$ cat src/rtl/conv_sweep_ctrl_if.sv
// rtl/conv_sweep_ctrl_if.sv - handshake and address bus between the sweep controller and the conv core
//
// Purpose: groups the start/stall handshake and the per-step address/flag set.
// Ports (signals):
//   start, stall                     driven by master (core/host side)
//   busy, done, step_valid           controller status
//   in_addr [AW], k_addr [KW], out_addr [AW], ch_idx [CW]
//   tap_valid, first_tap, last_tap   per-step flags
// Modports: master (drives start/stall), slave (the controller).
interface conv_sweep_ctrl_if #(
    parameter int AW = 10,
    parameter int KW = 10,
    parameter int CH = 64
);
    localparam int CW = (CH > 1) ? $clog2(CH) : 1;

    logic          start;
    logic          stall;
    logic          busy;
    logic          done;
    logic          step_valid;
    logic [AW-1:0] in_addr;
    logic [KW-1:0] k_addr;
    logic [AW-1:0] out_addr;
    logic [CW-1:0] ch_idx;
    logic          tap_valid;
    logic          first_tap;
    logic          last_tap;

    modport master (
        output start, stall,
        input  busy, done, step_valid, in_addr, k_addr, out_addr, ch_idx,
               tap_valid, first_tap, last_tap
    );

    modport slave (
        input  start, stall,
        output busy, done, step_valid, in_addr, k_addr, out_addr, ch_idx,
               tap_valid, first_tap, last_tap
    );
endinterface

$ cat src/rtl/conv_sweep_ctrl.sv
// rtl/conv_sweep_ctrl.sv - loop-nest sequencer for the 3x3 convolution core
//
// Purpose: on start, walks (m, n, mk, nk, ck) with ck fastest, issuing one
// step per unstalled cycle, then waits PIPE_LAT cycles and pulses done.
// Ports:
//   clk    clock, rising edge
//   rst_n  synchronous reset, active-high
//   bus    conv_sweep_ctrl_if.slave: start/stall in; busy, done, step_valid,
//          in_addr, k_addr, out_addr, ch_idx, tap_valid, first_tap, last_tap out
module conv_sweep_ctrl #(
    parameter int IMG_W    = 32,
    parameter int IMG_H    = 32,
    parameter int CH       = 64,
    parameter int PIPE_LAT = 8,
    parameter int AW       = 10,
    parameter int KW       = 10
) (
    input  logic               clk,
    input  logic               rst_n,
    conv_sweep_ctrl_if.slave   bus
);
    localparam int CW = (CH > 1) ? $clog2(CH) : 1;
    localparam int XW = (IMG_W > 1) ? $clog2(IMG_W) : 1;
    localparam int YW = (IMG_H > 1) ? $clog2(IMG_H) : 1;
    localparam int DW = ($clog2(PIPE_LAT + 1) > 0) ? $clog2(PIPE_LAT + 1) : 1;

    localparam logic [CW-1:0] CK_MAX = CW'(CH - 1);
    localparam logic [XW-1:0] N_MAX  = XW'(IMG_W - 1);
    localparam logic [YW-1:0] M_MAX  = YW'(IMG_H - 1);

    typedef enum logic [1:0] {S_IDLE, S_RUN, S_DRAIN, S_DONE} state_t;

    state_t        state_q, state_d;
    logic [CW-1:0] ck_q, ck_d;
    logic [1:0]    nk_q, nk_d;
    logic [1:0]    mk_q, mk_d;
    logic [XW-1:0] n_q, n_d;
    logic [YW-1:0] m_q, m_d;
    logic [DW-1:0] drain_q, drain_d;

    logic          busy_q, done_q;
    logic [AW-1:0] in_addr_q, in_addr_d;
    logic [KW-1:0] k_addr_q, k_addr_d;
    logic [AW-1:0] out_addr_q, out_addr_d;
    logic [CW-1:0] ch_idx_q, ch_idx_d;
    logic          tap_q, tap_d;
    logic          first_q, first_d;
    logic          last_q, last_d;

    logic ck_last, nk_last, mk_last, n_last, m_last, final_step, run_d;

    assign ck_last    = (ck_q == CK_MAX);
    assign nk_last    = (nk_q == 2'd2);
    assign mk_last    = (mk_q == 2'd2);
    assign n_last     = (n_q == N_MAX);
    assign m_last     = (m_q == M_MAX);
    assign final_step = ck_last && nk_last && mk_last && n_last && m_last;

    always_comb begin
        state_d = state_q;
        drain_d = drain_q;
        ck_d    = ck_q;
        nk_d    = nk_q;
        mk_d    = mk_q;
        n_d     = n_q;
        m_d     = m_q;

        case (state_q)
            S_IDLE: begin
                ck_d = '0;
                nk_d = '0;
                mk_d = '0;
                n_d  = '0;
                m_d  = '0;
                if (bus.start) state_d = S_RUN;
            end
            S_RUN: begin
                if (!bus.stall) begin
                    // Odometer carry chain; after the final step every digit
                    // wraps, so the counters are already zero for the next sweep.
                    if (ck_last) begin
                        ck_d = '0;
                        if (nk_last) begin
                            nk_d = '0;
                            if (mk_last) begin
                                mk_d = '0;
                                if (n_last) begin
                                    n_d = '0;
                                    m_d = m_last ? '0 : m_q + YW'(1);
                                end else begin
                                    n_d = n_q + XW'(1);
                                end
                            end else begin
                                mk_d = mk_q + 2'd1;
                            end
                        end else begin
                            nk_d = nk_q + 2'd1;
                        end
                    end else begin
                        ck_d = ck_q + CW'(1);
                    end
                    if (final_step) begin
                        state_d = (PIPE_LAT == 0) ? S_DONE : S_DRAIN;
                        drain_d = DW'(PIPE_LAT);
                    end
                end
            end
            S_DRAIN: begin
                drain_d = drain_q - DW'(1);
                if (drain_q <= DW'(1)) state_d = S_DONE;
            end
            default: state_d = S_IDLE;
        endcase

        // Outputs are computed from the next counter values so the registered
        // address set always matches the step presented while in RUN; outside
        // RUN they read zero.
        run_d      = (state_d == S_RUN);
        in_addr_d  = run_d ? AW'(IMG_W * int'(m_d) + int'(n_d)) : '0;
        out_addr_d = run_d ? AW'(IMG_W * int'(m_d) + int'(n_d) + IMG_W + 1
                                 - IMG_W * int'(mk_d) - int'(nk_d)) : '0;
        k_addr_d   = run_d ? KW'((3 * int'(mk_d) + int'(nk_d)) * CH + int'(ck_d)) : '0;
        ch_idx_d   = run_d ? ck_d : '0;
        tap_d      = run_d && !((m_d == M_MAX && mk_d == 2'd0) ||
                                (m_d == '0    && mk_d == 2'd2) ||
                                (n_d == N_MAX && nk_d == 2'd0) ||
                                (n_d == '0    && nk_d == 2'd2));
        first_d    = run_d && (mk_d == 2'd0) && (nk_d == 2'd0) && (ck_d == '0);
        last_d     = run_d && (mk_d == 2'd2) && (nk_d == 2'd2) && (ck_d == CK_MAX);
    end

    always_ff @(posedge clk) begin
        if (rst_n) begin
            state_q    <= S_IDLE;
            drain_q    <= '0;
            ck_q       <= '0;
            nk_q       <= '0;
            mk_q       <= '0;
            n_q        <= '0;
            m_q        <= '0;
            busy_q     <= 1'b0;
            done_q     <= 1'b0;
            in_addr_q  <= '0;
            k_addr_q   <= '0;
            out_addr_q <= '0;
            ch_idx_q   <= '0;
            tap_q      <= 1'b0;
            first_q    <= 1'b0;
            last_q     <= 1'b0;
        end else begin
            state_q    <= state_d;
            drain_q    <= drain_d;
            ck_q       <= ck_d;
            nk_q       <= nk_d;
            mk_q       <= mk_d;
            n_q        <= n_d;
            m_q        <= m_d;
            busy_q     <= (state_d == S_RUN) || (state_d == S_DRAIN);
            done_q     <= (state_d == S_DONE);
            in_addr_q  <= in_addr_d;
            k_addr_q   <= k_addr_d;
            out_addr_q <= out_addr_d;
            ch_idx_q   <= ch_idx_d;
            tap_q      <= tap_d;
            first_q    <= first_d;
            last_q     <= last_d;
        end
    end

    assign bus.busy       = busy_q;
    assign bus.done       = done_q;
    assign bus.step_valid = (state_q == S_RUN) && !bus.stall;
    assign bus.in_addr    = in_addr_q;
    assign bus.k_addr     = k_addr_q;
    assign bus.out_addr   = out_addr_q;
    assign bus.ch_idx     = ch_idx_q;
    assign bus.tap_valid  = tap_q;
    assign bus.first_tap  = first_q;
    assign bus.last_tap   = last_q;
endmodule

$ cat src/flat_wrapper.sv
// flat-port wrapper written by rule: the top's interface ports become plain ports
module conv_sweep_ctrl_flat 
#(
    parameter int IMG_W    = 32,
    parameter int IMG_H    = 32,
    parameter int CH       = 64,
    parameter int PIPE_LAT = 8,
    parameter int AW       = 10,
    parameter int KW       = 10
)
  (clk, rst_n, bus_start, bus_stall, bus_busy, bus_done, bus_step_valid, bus_in_addr, bus_k_addr, bus_out_addr, bus_ch_idx, bus_tap_valid, bus_first_tap, bus_last_tap);
  conv_sweep_ctrl_if #(.AW(AW), .KW(KW), .CH(CH)) bus_i ();
  input  logic clk;
  input  logic rst_n;
  input wire logic [$bits(bus_i.start)-1:0] bus_start;
  input wire logic [$bits(bus_i.stall)-1:0] bus_stall;
  output wire logic [$bits(bus_i.busy)-1:0] bus_busy;
  output wire logic [$bits(bus_i.done)-1:0] bus_done;
  output wire logic [$bits(bus_i.step_valid)-1:0] bus_step_valid;
  output wire logic [$bits(bus_i.in_addr)-1:0] bus_in_addr;
  output wire logic [$bits(bus_i.k_addr)-1:0] bus_k_addr;
  output wire logic [$bits(bus_i.out_addr)-1:0] bus_out_addr;
  output wire logic [$bits(bus_i.ch_idx)-1:0] bus_ch_idx;
  output wire logic [$bits(bus_i.tap_valid)-1:0] bus_tap_valid;
  output wire logic [$bits(bus_i.first_tap)-1:0] bus_first_tap;
  output wire logic [$bits(bus_i.last_tap)-1:0] bus_last_tap;
  assign bus_i.start = bus_start;
  assign bus_i.stall = bus_stall;
  assign bus_busy = bus_i.busy;
  assign bus_done = bus_i.done;
  assign bus_step_valid = bus_i.step_valid;
  assign bus_in_addr = bus_i.in_addr;
  assign bus_k_addr = bus_i.k_addr;
  assign bus_out_addr = bus_i.out_addr;
  assign bus_ch_idx = bus_i.ch_idx;
  assign bus_tap_valid = bus_i.tap_valid;
  assign bus_first_tap = bus_i.first_tap;
  assign bus_last_tap = bus_i.last_tap;
  conv_sweep_ctrl #(.IMG_W(IMG_W), .IMG_H(IMG_H), .CH(CH), .PIPE_LAT(PIPE_LAT), .AW(AW), .KW(KW)) u_core (.clk(clk), .rst_n(rst_n), .bus(bus_i));
endmodule
$ cat config.mk
export PLATFORM = asap7
export DESIGN_NAME = conv_sweep_ctrl_flat
export DESIGN_NICKNAME = d
export VERILOG_FILES = /design/src/rtl/conv_sweep_ctrl_if.sv /design/src/rtl/conv_sweep_ctrl.sv /design/src/flat_wrapper.sv
export SDC_FILE = /design/constraint.sdc
export NUM_CORES = 1
export LEC_CHECK = 0
export CAP_MARGIN = 40
export CORE_ASPECT_RATIO = 0.8
export CORE_UTILIZATION = 50
export CORNER = BC
export CTS_BUF_LIST = BUFx4_ASAP7_75t_R BUFx8_ASAP7_75t_R
export CTS_CLUSTER_DIAMETER = 25
export DETAILED_ROUTE_END_ITERATION = 6
export DONT_BUFFER_PORTS = 1
export PLACE_DENSITY = 0.68
export SLEW_MARGIN = 40
export SYNTH_ARGS = -nofsm -noshare
export SYNTH_HDL_FRONTEND = slang
export SYNTH_SLANG_ARGS = --single-unit
$ cat constraint.sdc
# times in ps, capacitances in fF
create_clock -name clk -period 480 [get_ports clk]
set_input_delay 24 -clock clk [delete_from_list [all_inputs] [get_ports clk]]
set_output_delay 24 -clock clk [all_outputs]
set_load 0.5 [all_outputs]
# Yosys cells after proc, flatten, opt, wreduce, memory -nomap -nowiden
# Cells that the tools add are included.
# Widths: inputs -> output; s select.
[totals]
reg_bits = 67
latchBits = 0
ram_bits = 0
mem_bits_ro = 0
output_inout_bits = 42
wordCells = 113
n_memories = 0
[op_classes]
add_sub_neg = 13
multipliers = 1
div = 0
order_cmp = 1
n_eq_ne = 17
n_shift = 0
muxes = 33
n_bitwise = 1
n_reduce_logical = 31
[op_table]
columns = ["cell", "count"]
rows = [
  ["$mux 5", 11],
  ["$mux 2", 11],
  ["$eq 5x5->1 const B", 4],
  ["$pmux 5 s2", 2],
  ["$logic_and 1x1->1", 16],
  ["$eq 2x2->1 const B", 7],
  ["$eq 6x6->1 const B", 2],
  ["$mux 6", 2],
  ["$pmux 6 s2", 1],
  ["$add 10x2->10 const B", 1],
  ["$add 10x5->10", 1],
  ["$add 10x7->10", 1],
  ["$add 10x7->10 const B", 1],
  ["$add 5x1->5 const B", 2],
  ["$logic_not 5->1", 2],
  ["$sub 10x3->10", 1],
  ["$sub 10x8->10", 1],
  ["$mux 4", 2],
  ["$pmux 2 s2", 2],
  ["$pmux 4 s2", 1],
  ["$add 6x1->6 const B", 1],
  ["$logic_not 2->1", 3],
  ["$logic_not 6->1", 1],
  ["$pmux 2 s3", 1],
  ["other kinds (14)", 20],
]

# Longest topological paths before layout
# Gate-level depths: netlist (run 1).
[logic_depth]
ltp_word = 15
ltp_mapped = 18
ltp_nobuf = 15

# Worst setup path after synthesis (run 1)
# Ideal clock, no wire load.
[synth_timing]
path_type = "register to register"
startpoint = "register u_core.ck_q[2]"
endpoint = "register u_core.out_addr_q[9], in the netlist u_core.bus.out_addr[9]"
setup_time_ps = 7.0
arrival_ps = 437.1
path_slack_ps = 35.8
path_stages_with_launch = 18
n_path_buf = 2
cell_sequence = "DFFHQNx1 OR4x1 OR5x1 BUFx6f BUFx4f OA31x2 AOI211x1 XNOR2x2 NAND2x1 FAx1 INVx1 AO32x1 AO221x2 OA22x2 AO221x1 AO221x1 OA21x2 AO21x2"
[synth_between]
elab_chain_len = 11
elab_cells_between_ends = 28
classes_between = "5 x add/sub; 2 x eq/ne; 15 x mux; 1 x bitwise; 5 x reduce/logical"
[synth_rtl]
columns = ["item", "line_no", "rtl"]
rows = [
  ["from (decl)", "conv_sweep_ctrl.sv:34", "logic [CW-1:0] ck_q, ck_d;"],
  ["from (signal assigned)", "conv_sweep_ctrl.sv:153", "ck_q <= ck_d;"],
  ["$eq 6x6->1 (*)", "conv_sweep_ctrl.sv:52", "assign ck_last = (ck_q == CK_MAX);"],
  ["branches (longest 10 deep; another with $add 10x5->10)", "--", ""],
  ["to (signal assigned)", "conv_sweep_ctrl.sv:162", "out_addr_q <= out_addr_d;"],
  ["to (decl)", "conv_sweep_ctrl.sv:44", "logic [AW-1:0] out_addr_q, out_addr_d;"],
]
# Mark *: on every way between the ends.
# A chain may end at the register's enable or synchronous reset.

# Worst setup path in the final report (run 1)
# Same ends and word-level chain as after synthesis.

==> results.md, run 1 <==
* Die ar. at 142 um^2
* Min-Delay Startpoint: rst_n
* Die Y-Extent at 10.9 um
* Synth Register Bits at 61
* R2R Path Start: u_core.ck_q[2]
* Gr usage total at 0.0740
* Finish-stage setup viols at 0
* 1st-iter DRT viols at 36
* Initial core utilization at 0.517
* Maxcap violations at 0
* RSZ-0062 raised after global routing: false
* Routed via count at 3064
* CTS clk-pin slew, worst paths at 15 ps
* Placement Rows at 32
* Port buffer count at 0
* First-pass GRT wire length at 1350 um
* Fin Setup TNS at 0 ps
* WL final at 847 um
* Ports at 46
* Vias in the first global route at 2868
* Post-Route Utilization at 0.538
* Min Tclk post-route at 445 ps
* M4 wire len at 91 um
* Register area share after synthesis at 0.362
* Status: complete, no violations
* Die extent in x at 13.1 um
* Setup crit start kind: flop
* DRC violations left at 0
* CP startpoint: u_core.ck_q[2]
* Setup bufs post-CTS at 0
* Total CTS buffers at 9
* Largest net degree at the start of global routing at 20
* R2R setup slack at 35 ps
* H-tree Lvls at 3
* Worst Path Max Fanout at 6
* Commonest non-fill, non-tap cell in the layout: INVx1
* First-pass detailed-route iteration total at 3
* Via density at 6.72
* Post-DR wirelength/cell at 1.86 um
* WL M2 at 379 um
* Maximum VDD drop at 0.00301 V
* Area grow syn2layout at 4.00%
* Pwr Density at 6860 nW/um^2
* Syn avg cell area at 0.124 um^2
* Placer congestion estimate at 0.596
* Top-area cell type share of the netlist area at 0.362
* Worst Setup Path Type: reg -> reg
* Maximum achievable frequency at 2250 MHz
* WL M3 at 357 um
* Skew final at 2.87 ps
* CTS Sinks at 61
* Cell count after synthesis at 396
* HPWL Detailed at 630 um
* Final worst-path cycle share at 0.927
* Syn_nets at 401
* Max incr delay on CP at 52 ps
* CTS tree: done
* Synth unique cells at 41
* Most used cell, CP: AO221x1
* Total gr overflow at 0
* Worst EP arrival at 488 ps
* Post-synth top area cell: DFFHQNx1
* Slew Viols, Final at 0
* Relative max-transition margin at 0.687
* Cells along the critical path: OR4x1 > OR5x1 > OA31x2 > AOI211x1 > XNOR2x2 > NAND2x1 > FAx1 > INVx1 > AO32x1 > AO221x2 > OA22x2 > AO221x1 > AO221x1 > OA21x2 > AO21x2
* # diodes at 0
* Ys async rst share at 0
* Post-CTS Resized at 0
* Share of layout cells above drive strength 1 at 0.301
* Hold Path Depth at 2
* Antenna Violating Nets Remaining at 0
* Endpoints failing hold at 0
* Reg-to-reg endpoint: u_core.bus.out_addr[9]
* Commonest non-fill, non-tap cells in the layout: 62 x INVx1, 61 x DFFHQNx1, 39 x NOR2x1
* Reg2Reg Depth at 15
* Crit. End Element: flop
* Hold Crit Class: in -> reg
* Layout Nets at 392
* Synth warn at 1
* Clock Latency Late Sink at 45 ps
* Critical-path top delay cell: DFFHQNx1
* Most used DFF post-synth: DFFHQNx1
* Root Driver: BUFx4
* Pleak at 32.5 nW
* Top cells by area, synth: DFFHQNx1 36%, NOR2x1 6.9%, AND2x2 6.2%
* Worst slew pin tran at 100 ps
* Hold endpoint: u_core.drain_q[1]
* Core area at 95.2 um^2
* Netlist Area Pre-Place at 49.2 um^2
* CTS Buffer Depth at 2
* WP data required at 523 ps
## cell usage after synthesis, types with 2 or more instances
cell type  count
OR5x1          6
DFFHQNx1      61
OA31x2         3
AO221x1        5
NAND2x1       13
XOR2x2         9
OR3x1         12
AND3x1        10
XNOR2x2       13
OA21x2        14
OAI21x1       10
NOR2x1        39
MAJx2          2
OR2x2         14
AND2x2        35
NOR3x1         2
INVx1         62
AOI21x1        5
OR4x1         14
AOI211x1       2
AND5x1         5
XNOR2x1        3
AND4x1         8
AO21x1        11
BUFx2         22
## worst max-delay path: cells and delay by family, from the launching register on
family,cells,cell delay (ps)
AO/OA/AOI/OAI,9,214
buffers and inverters,1,20
XOR/XNOR,1,31
AND/OR/NAND/NOR,3,98
adder cells (fa/ha/maj),1,24
flip-flops,1,52
## cell families (layout without fill, tap and decap cells)
| kind of cell | Yosys count | after routing | synth area share |
|---|---|---|---|
| XOR/XNOR | 25 | 25 | 0.0824 |
| flip-flops | 61 | 61 | 0.362 |
| buffers and inverters | 87 | 83 | 0.0948 |
| AO/OA/AOI/OAI | 60 | 60 | 0.149 |
| adder cells (fa/ha/maj) | 3 | 3 | 0.00948 |
| AND/OR/NAND/NOR | 160 | 160 | 0.302 |
## repair_timing
| action | CTS | global route |
|---|---|---|
| hold endpoints to repair | 13 | 0 |
| hold buffers | 1 | 0 |
| endpoints found under the setup margin | 0 | 0 |
## layer usage
metal	vias to the layer above	track usage	share of wire
M7	-	0	0
M4	34	0.0303	0.11
M2	1603	0.185	0.45
M5	0	0.0194	0.022
M3	153	0.131	0.42
M1	1274	-	-
M6	0	0	0
## registers in the layout (all words and copies together) (netlist names), 2 cells and up
register	cells
u_core.ck_q	6
u_core.bus.k_addr	5
u_core.nk_q	2
u_core.bus.in_addr	10
u_core.mk_q	2
u_core.m_q	5
u_core.state_q	2
u_core.drain_q	4
u_core.bus.ch_idx	5
u_core.bus.out_addr	10
u_core.n_q	5
## power breakdown
part	internal, mW	leakage (nW)	switching [mW]
combinational	0.00598	21.2	0.0113
sequential	0.193	10.0	0.000807
clock	0.0712	1.23	0.0689
## area by class of cell
| class | count | area (um^2) |
|---|---|---|
| clock inverters | 4 | 0.262 |
| fillers | 505 | 44.0 |
| inverters | 62 | 2.71 |
| repair buffers | 5 | 0.423 |
| clock buffers | 12 | 1.37 |
| flip-flops and latches | 61 | 17.8 |
| well taps | 64 | 1.87 |
| multi-input cells | 248 | 26.7 |
## how the worst max path moves through the flow
stage                        endpoint  slack [ps]  cells after the start
2_1_floorplan  u_core.bus.out_addr[9]          36                     17
3_3_place_gp   u_core.bus.out_addr[9]          46                     15
3_5_place_dp   u_core.bus.out_addr[9]          36                     15
4_1_cts        u_core.bus.out_addr[9]          37                     15
5_1_grt        u_core.bus.out_addr[9]          25                     15
6_report       u_core.bus.out_addr[9]          35                     15
## stage by stage
stage | hold slack, ps | power (mW) | cells | worst slack (ps) | cell area (um^2)
after floorplan | 38.7 | 0.216 | 396 | 35.8 | 49.2
after global placement | 20.1 | 0.217 | 439 | 46.2 | 49.5
after detailed placement | 20.1 | 0.217 | 439 | 36.2 | 49.5
after CTS | 0.593 | 0.354 | 456 | 36.6 | 51.2
after global routing | 0.308 | 0.360 | 456 | 25.2 | 51.2
final | 1.54 | 0.351 | 456 | 34.9 | 51.2
(Power assumes the default switching activity.)
==> inputs of run 2 (changes only) <==
==> constraint.sdc (replaced) <==
# times in ps, capacitances in fF
create_clock -name clk -period 420 [get_ports clk]
set_input_delay 42 -clock clk [delete_from_list [all_inputs] [get_ports clk]]
set_output_delay 42 -clock clk [all_outputs]
set_load 0.5 [all_outputs]
==> run 2 against run 1 <==
  * Total power rose by 14%
  * Die area did not move
  * Via count rose by 5.1%
  * Routed wire length rose by 3.3%
  * Combinational power rose by 20%
==> results.md, run 2 (synthesis results as in run 1) <==
* Post-CTS Resized at 0 (unchanged)
* CP startpoint: u_core.ck_q[5] (was u_core.ck_q[2])
* Relative max-transition margin at 0.704 (was 0.687)
* Pwr Density at 7640 nW/um^2 (was 6860 nW/um^2)
* Worst Setup Path Type: reg -> reg (unchanged)
* Reg-to-reg endpoint: u_core.bus.out_addr[9] (unchanged)
* Maximum achievable frequency at 2440 MHz (was 2250 MHz)
* Crit. End Element: flop (unchanged)
* Commonest non-fill, non-tap cell in the layout: INVx1 (unchanged)
* CTS clk-pin slew, worst paths at 16 ps (was 15 ps)
* Final Instance Area at 52.2 um^2 (was 51.2 um^2)
* Largest net degree at the start of global routing at 20 (unchanged)
* Area after DPL at 50.4 um^2 (was 49.5 um^2)
* Commonest non-fill, non-tap cells in the layout: 62 x INVx1, 60 x DFFHQNx1, 39 x NOR2x1 (was 62 x INVx1, 61 x DFFHQNx1, 39 x NOR2x1)
* Non-Filler Instances at 468 (was 456)
* Die extent in x at 13.1 um (unchanged)
* Routed via count at 3221 (was 3064)
* WL final at 875 um (was 847 um)
* Hold endpoint: u_core.state_q[1] (was u_core.drain_q[1])
* Hold Path Depth at 3 (was 2)
* Endpoints failing hold at 0 (unchanged)
* Slew Viols, Final at 0 (unchanged)
* Skew final at 2.92 ps (was 2.87 ps)
* Hold Crit Class: in -> reg (unchanged)
* Status: complete, no violations (unchanged)
* WP data required at 464 ps (was 523 ps)
* Die ar. at 142 um^2 (unchanged)
* Final worst-path cycle share at 0.978 (was 0.927)
* First-pass detailed-route iteration total at 4 (was 3)
* Antenna Violating Nets Remaining at 0 (unchanged)
* Finish-stage setup viols at 0 (unchanged)
* Vias in the first global route at 2907 (was 2868)
* Ports at 46 (unchanged)
* Layout Nets at 404 (was 392)
* R2R Path Start: u_core.ck_q[5] (was u_core.ck_q[2])
* H-tree Lvls at 3 (unchanged)
* Post-Route Utilization at 0.548 (was 0.538)
* Pleak at 33.9 nW (was 32.5 nW)
* Worst slew pin tran at 94.9 ps (was 100 ps)
* Initial core utilization at 0.517 (unchanged)
* Root Driver: BUFx4 (unchanged)
* Worst EP arrival at 455 ps (was 488 ps)
* Min-Delay Startpoint: rst_n (unchanged)
* HPWL Detailed at 651 um (was 630 um)
* Die Y-Extent at 10.9 um (unchanged)
* Share of layout cells above drive strength 1 at 0.324 (was 0.301)
* # diodes at 0 (unchanged)
* Gr usage total at 0.0764 (was 0.0740)
* R2R setup slack at 9 ps (was 35 ps)
* First-pass GRT wire length at 1390 um (was 1350 um)
* Maximum VDD drop at 0.00408 V (was 0.00301 V)
* Fin Setup TNS at 0 ps (unchanged)
* Total CTS buffers at 9 (unchanged)
* RSZ-0062 raised after global routing: false (unchanged)
* Port buffer count at 0 (unchanged)
* Maxcap violations at 0 (unchanged)
* Via density at 6.88 (was 6.72)
* Placement Rows at 32 (unchanged)
* Clock Latency Late Sink at 46 ps (was 45 ps)
* Setup crit start kind: flop (unchanged)
* CTS Sinks at 61 (unchanged)
* CTS Buffer Depth at 2 (unchanged)
* Core area at 95.2 um^2 (unchanged)
* Reg2Reg Depth at 15 (unchanged)
* Dpl cells at 450 (was 439)
* 1st-iter DRT viols at 65 (was 36)
* Tot Pwr at 0.399 mW (was 0.351 mW)
* Total gr overflow at 0 (unchanged)
* Post-DR wirelength/cell at 1.87 um (was 1.86 um)
* Placer congestion estimate at 0.599 (was 0.596)
* CTS tree: done (unchanged)
* Min Tclk post-route at 411 ps (was 445 ps)
* Area grow syn2layout at 6.02% (was 4.00%)
* Worst Path Max Fanout at 6 (unchanged)
* DRC violations left at 0 (unchanged)
-- run 2: changes by cell type in the layout (fill, tap and decap cells not counted), sizes merged --
cell and change:
BUF +12
-- run 2: critical path, stage by stage (launching register included) --
cell,delay (ps)
DFFHQNx1,43
OR4x1,30
OR5x1,48
NAND2x1,19
OA21x2,27
XNOR2x2,27
NAND2x1,9
FAx1,23
INVx1,19
AO32x1,24
AO221x2,31
OA22x2,22
AO221x1,24
AO221x1,26
OA21x2,19
AO21x2,17
-- run 2: what timing repair did --
| action | 4_1_cts | 5_1_grt |
|---|---|---|
| hold buffers | 1 | 1 |
| hold endpoints to repair | 11 | 1 |
| setup buffers | 0 | 0 |
-- run 2: report_power, final --
part	switching, mW	internal (mW)	leakage [nW]
clock	0.0799	0.0768	1.17
combinational	0.0133	0.00752	22.7
sequential	0.000723	0.220	10.1
-- run 2: stage by stage --
stage / setup slack [ps] / hold WS [ps]
final: 9.44 / 12.9
after detailed placement: 10.8 / 38.1
after global placement: 18.4 / 38.0
after floorplan: -14.4 / 45.4
after CTS: 13.0 / 0.560
after global routing: 1.93 / 11.3
-- run 2: worst max-delay path by stage --
| stage | cells past startpoint | end |
|---|---|---|
| floorplan | 17 | u_core.bus.out_addr[9] |
| global route | 15 | u_core.bus.out_addr[9] |
| detailed placement | 15 | u_core.bus.out_addr[9] |
| CTS | 15 | u_core.bus.out_addr[9] |
| finish | 15 | u_core.bus.out_addr[9] |
| global placement | 15 | u_core.bus.out_addr[9] |
-- run 2: area by class of cell --
cell class,instances,area (um^2)
Multi-Input combinational cell,248,26.7
Sequential cell,61,17.8
Inverter,62,2.71
Fill cell,498,43.0
Clock inverter,4,0.277
Timing Repair Buffer,17,1.46
Clock buffer,12,1.30
Tap cell,64,1.87
-- run 2: per-layer routing --
metal	vias to the layer above	global-route usage	wire (um)
M4	34	0.0360	107
M2	1696	0.193	374
M6	0	0	0
M5	0	0.0197	20
M3	195	0.130	373
M1	1296	-	-
M7	-	0	0
==> inputs of run 3 (changes only) <==
Settings changed: RECOVER_POWER set to 25.
Clock period 420 ps to 520 ps, I/O delays scaled along.
==> run 3 against run 2 <==
  * Clock power shrank 20%
  * Design area shrank 2.0%
  * Utilization shrank 1.1 points
  * First-iteration DRC count grew 11%
==> results.md, run 3 (synthesis results as in run 1) <==
* Status: complete, no violations (unchanged)
* Clock Latency Late Sink at 46 ps (about the same)
* Placement Rows at 32 (unchanged)
* WP data required at 564 ps (was 464 ps)
* Slew Viols, Final at 0 (unchanged)
* R2R setup slack at 76 ps (was 9 ps)
* Worst path top cell family by delay: compound AO/OA/AOI/OAI gates (unchanged)
* Maxcap violations at 0 (unchanged)
* 1st-iter DRT viols at 72 (was 65)
* HPWL Detailed at 623 um (was 651 um)
* Layout Nets at 392 (was 404)
* Cells along the critical path: OR4x1 > OR5x1 > OA31x2 > AOI211x1 > XNOR2x2 > NAND2x1 > FAx1 > INVx1 > AO32x1 > AO221x2 > OA22x2 > AO221x1 > AO221x1 > OA21x2 > AO21x2 (was OR4x1 > OR5x1 > NAND2x1 > OA21x2 > XNOR2x2 > NAND2x1 > FAx1 > INVx1 > AO32x1 > AO221x2 > OA22x2 > AO221x1 > AO221x1 > OA21x2 > AO21x2)
* Total gr overflow at 0 (unchanged)
* Setup ws final at 75.9 ps (was 9.44 ps)
* Finish-stage setup viols at 0 (unchanged)
* Commonest non-fill, non-tap cells in the layout: 62 x INVx1, 61 x DFFHQNx1, 39 x NOR2x1 (was 62 x INVx1, 60 x DFFHQNx1, 39 x NOR2x1)
* CTS tree: done (unchanged)
* Reg2Reg Depth at 15 (unchanged)
* Worst Path Max Fanout at 6 (unchanged)
* Placer congestion estimate at 0.593 (was 0.599)
* # diodes at 0 (unchanged)
* Final worst-path cycle share at 0.854 (was 0.978)
* M2 Use GR at 0.188 (was 0.193)
* Endpoints failing hold at 0 (unchanged)
* Largest net degree at the start of global routing at 20 (unchanged)
* FILL cells at 508 (was 498)
* M3 Usage GRT at 0.127 (was 0.130)
* Worst EP arrival at 488 ps (was 455 ps)
* Critical-path top delay cell: DFFHQNx1 (was OR5x1)
* Commonest non-fill, non-tap cell in the layout: INVx1 (unchanged)
* Pleak at 32.4 nW (was 33.9 nW)
* CP startpoint: u_core.ck_q[2] (was u_core.ck_q[5])
* Port buffer count at 0 (unchanged)
* DRC violations left at 0 (unchanged)
* Pwr Density at 6270 nW/um^2 (was 7640 nW/um^2)
* Critical path endpoint: u_core.bus.out_addr[9] (unchanged)
* Via density at 7.00 (was 6.88)
* RSZ-0062 raised after global routing: false (unchanged)
* Relative max-transition margin at 0.704 (about the same)
* Worst Setup Path Type: reg -> reg (unchanged)
* Initial core utilization at 0.517 (unchanged)
* Post-Route Utilization at 0.537 (was 0.548)
* Max incr delay on CP at 52 ps (was 48 ps)
* Maximum VDD drop at 0.00324 V (was 0.00408 V)
* CTS Buffer Depth at 2 (unchanged)
* Die Y-Extent at 10.9 um (unchanged)
* Fin Setup TNS at 0 ps (unchanged)
* Setup bufs post-CTS at 0 (unchanged)
* CTS clk-pin slew, worst paths at 15 ps (was 16 ps)
* Gr usage total at 0.0745 (was 0.0764)
* M4 wire len at 107 um (unchanged)
* H-tree Lvls at 3 (unchanged)
* GR M4 Demand/Resource at 0.0320 (was 0.0360)
* Share of layout cells above drive strength 1 at 0.301 (was 0.324)
* Hold Crit Class: in -> reg (unchanged)
* R2R Path Start: u_core.ck_q[2] (was u_core.ck_q[5])
* Crit. End Element: flop (unchanged)
* Root Driver: BUFx4 (unchanged)
* Min Tclk post-route at 444 ps (was 411 ps)
* Die extent in x at 13.1 um (unchanged)
* Core area at 95.2 um^2 (unchanged)
* First-pass GRT wire length at 1340 um (was 1390 um)
* Final Instance Area at 51.1 um^2 (was 52.2 um^2)
* Worst slew pin tran at 94.8 ps (was 94.9 ps)
* Reg-to-reg endpoint: u_core.bus.out_addr[9] (unchanged)
* Maximum achievable frequency at 2250 MHz (was 2440 MHz)
* Area after DPL at 49.4 um^2 (was 50.4 um^2)
* Routed via count at 3194 (was 3221)
* Ports at 46 (unchanged)
* Min-Delay Startpoint: rst_n (unchanged)
* WL final at 854 um (was 875 um)
* Area grow syn2layout at 3.85% (was 6.02%)
* CTS Sinks at 61 (unchanged)
* WL M3 at 360 um (was 373 um)
* Die ar. at 142 um^2 (unchanged)
* Most Crowded Layer GR: M2 (unchanged)
* Post-DR wirelength/cell at 1.87 um (about the same)
* Skew final at 3.45 ps (was 2.92 ps)
* Vias in the first global route at 2807 (was 2907)
* Tot Pwr at 0.321 mW (was 0.399 mW)
* WL M2 at 364 um (was 374 um)
* WP depth at 15 (unchanged)
* Post-Place Setup Slack at 78.1 ps (was 10.8 ps)
* Antenna Violating Nets Remaining at 0 (unchanged)
* Total CTS buffers at 9 (unchanged)
* First-pass detailed-route iteration total at 3 (was 4)
* WP buf/inv at 1 (unchanged)
* Setup crit start kind: flop (unchanged)
* Most used cell, CP: AO221x1
==> run 3: cell count changes in the layout (fill, tap and decap cells not counted) <==
cell	previous run	this run
DFFHQNx2	1	0
BUFx3	15	3
DFFHQNx1	60	61
==> run 3: repair_timing <==
item	in CTS	in global routing
setup endpoints to repair	0	0
resized for setup	0	0
hold endpoints to repair	3	2
hold buffers	1	1
==> run 3: cell type report <==
class                   count  area (um^2)  share of cell area
repair buffers              5        0.408             0.00799
inverters                  62         2.71              0.0531
clock inverters             4        0.277             0.00542
clock buffers              12         1.30              0.0254
well taps                  64         1.87              0.0365
multi-input cells         248         26.7               0.523
flip-flops and latches     61         17.8               0.348
==> run 3: power by group <==
part / switching [mW] / internal, mW
Combinational: 0.00910 / 0.00545
Clock: 0.0643 / 0.0620
Sequential: 0.00163 / 0.178
Total: 0.0751 / 0.245
==> run 3: routing by layer <==
layer / share of wire / vias to the layer above
M1: - / 1272
M2: 0.43 / 1679
M4: 0.13 / 35
M6: 0 / 0
M3: 0.42 / 208
M7: 0 / -
M5: 0.025 / 0
==> run 3: worst min path at each step <==
stage / endpoint / cells past startpoint
floorplan: u_core.drain_q[1] / 2
global placement: u_core.drain_q[1] / 2
global route: u_core.m_q[0] / 1
CTS: u_core.n_q[0] / 1
detailed placement: u_core.drain_q[1] / 2
finish: u_core.m_q[0] / 1
==> run 3: metrics by stage <==
stage | cells | hold WS, ps
final | 456 | 2.27
after global routing | 456 | 0.184
after detailed placement | 438 | 46.7
after floorplan | 396 | 45.4
after global placement | 438 | 46.5
after CTS | 455 | 0.568
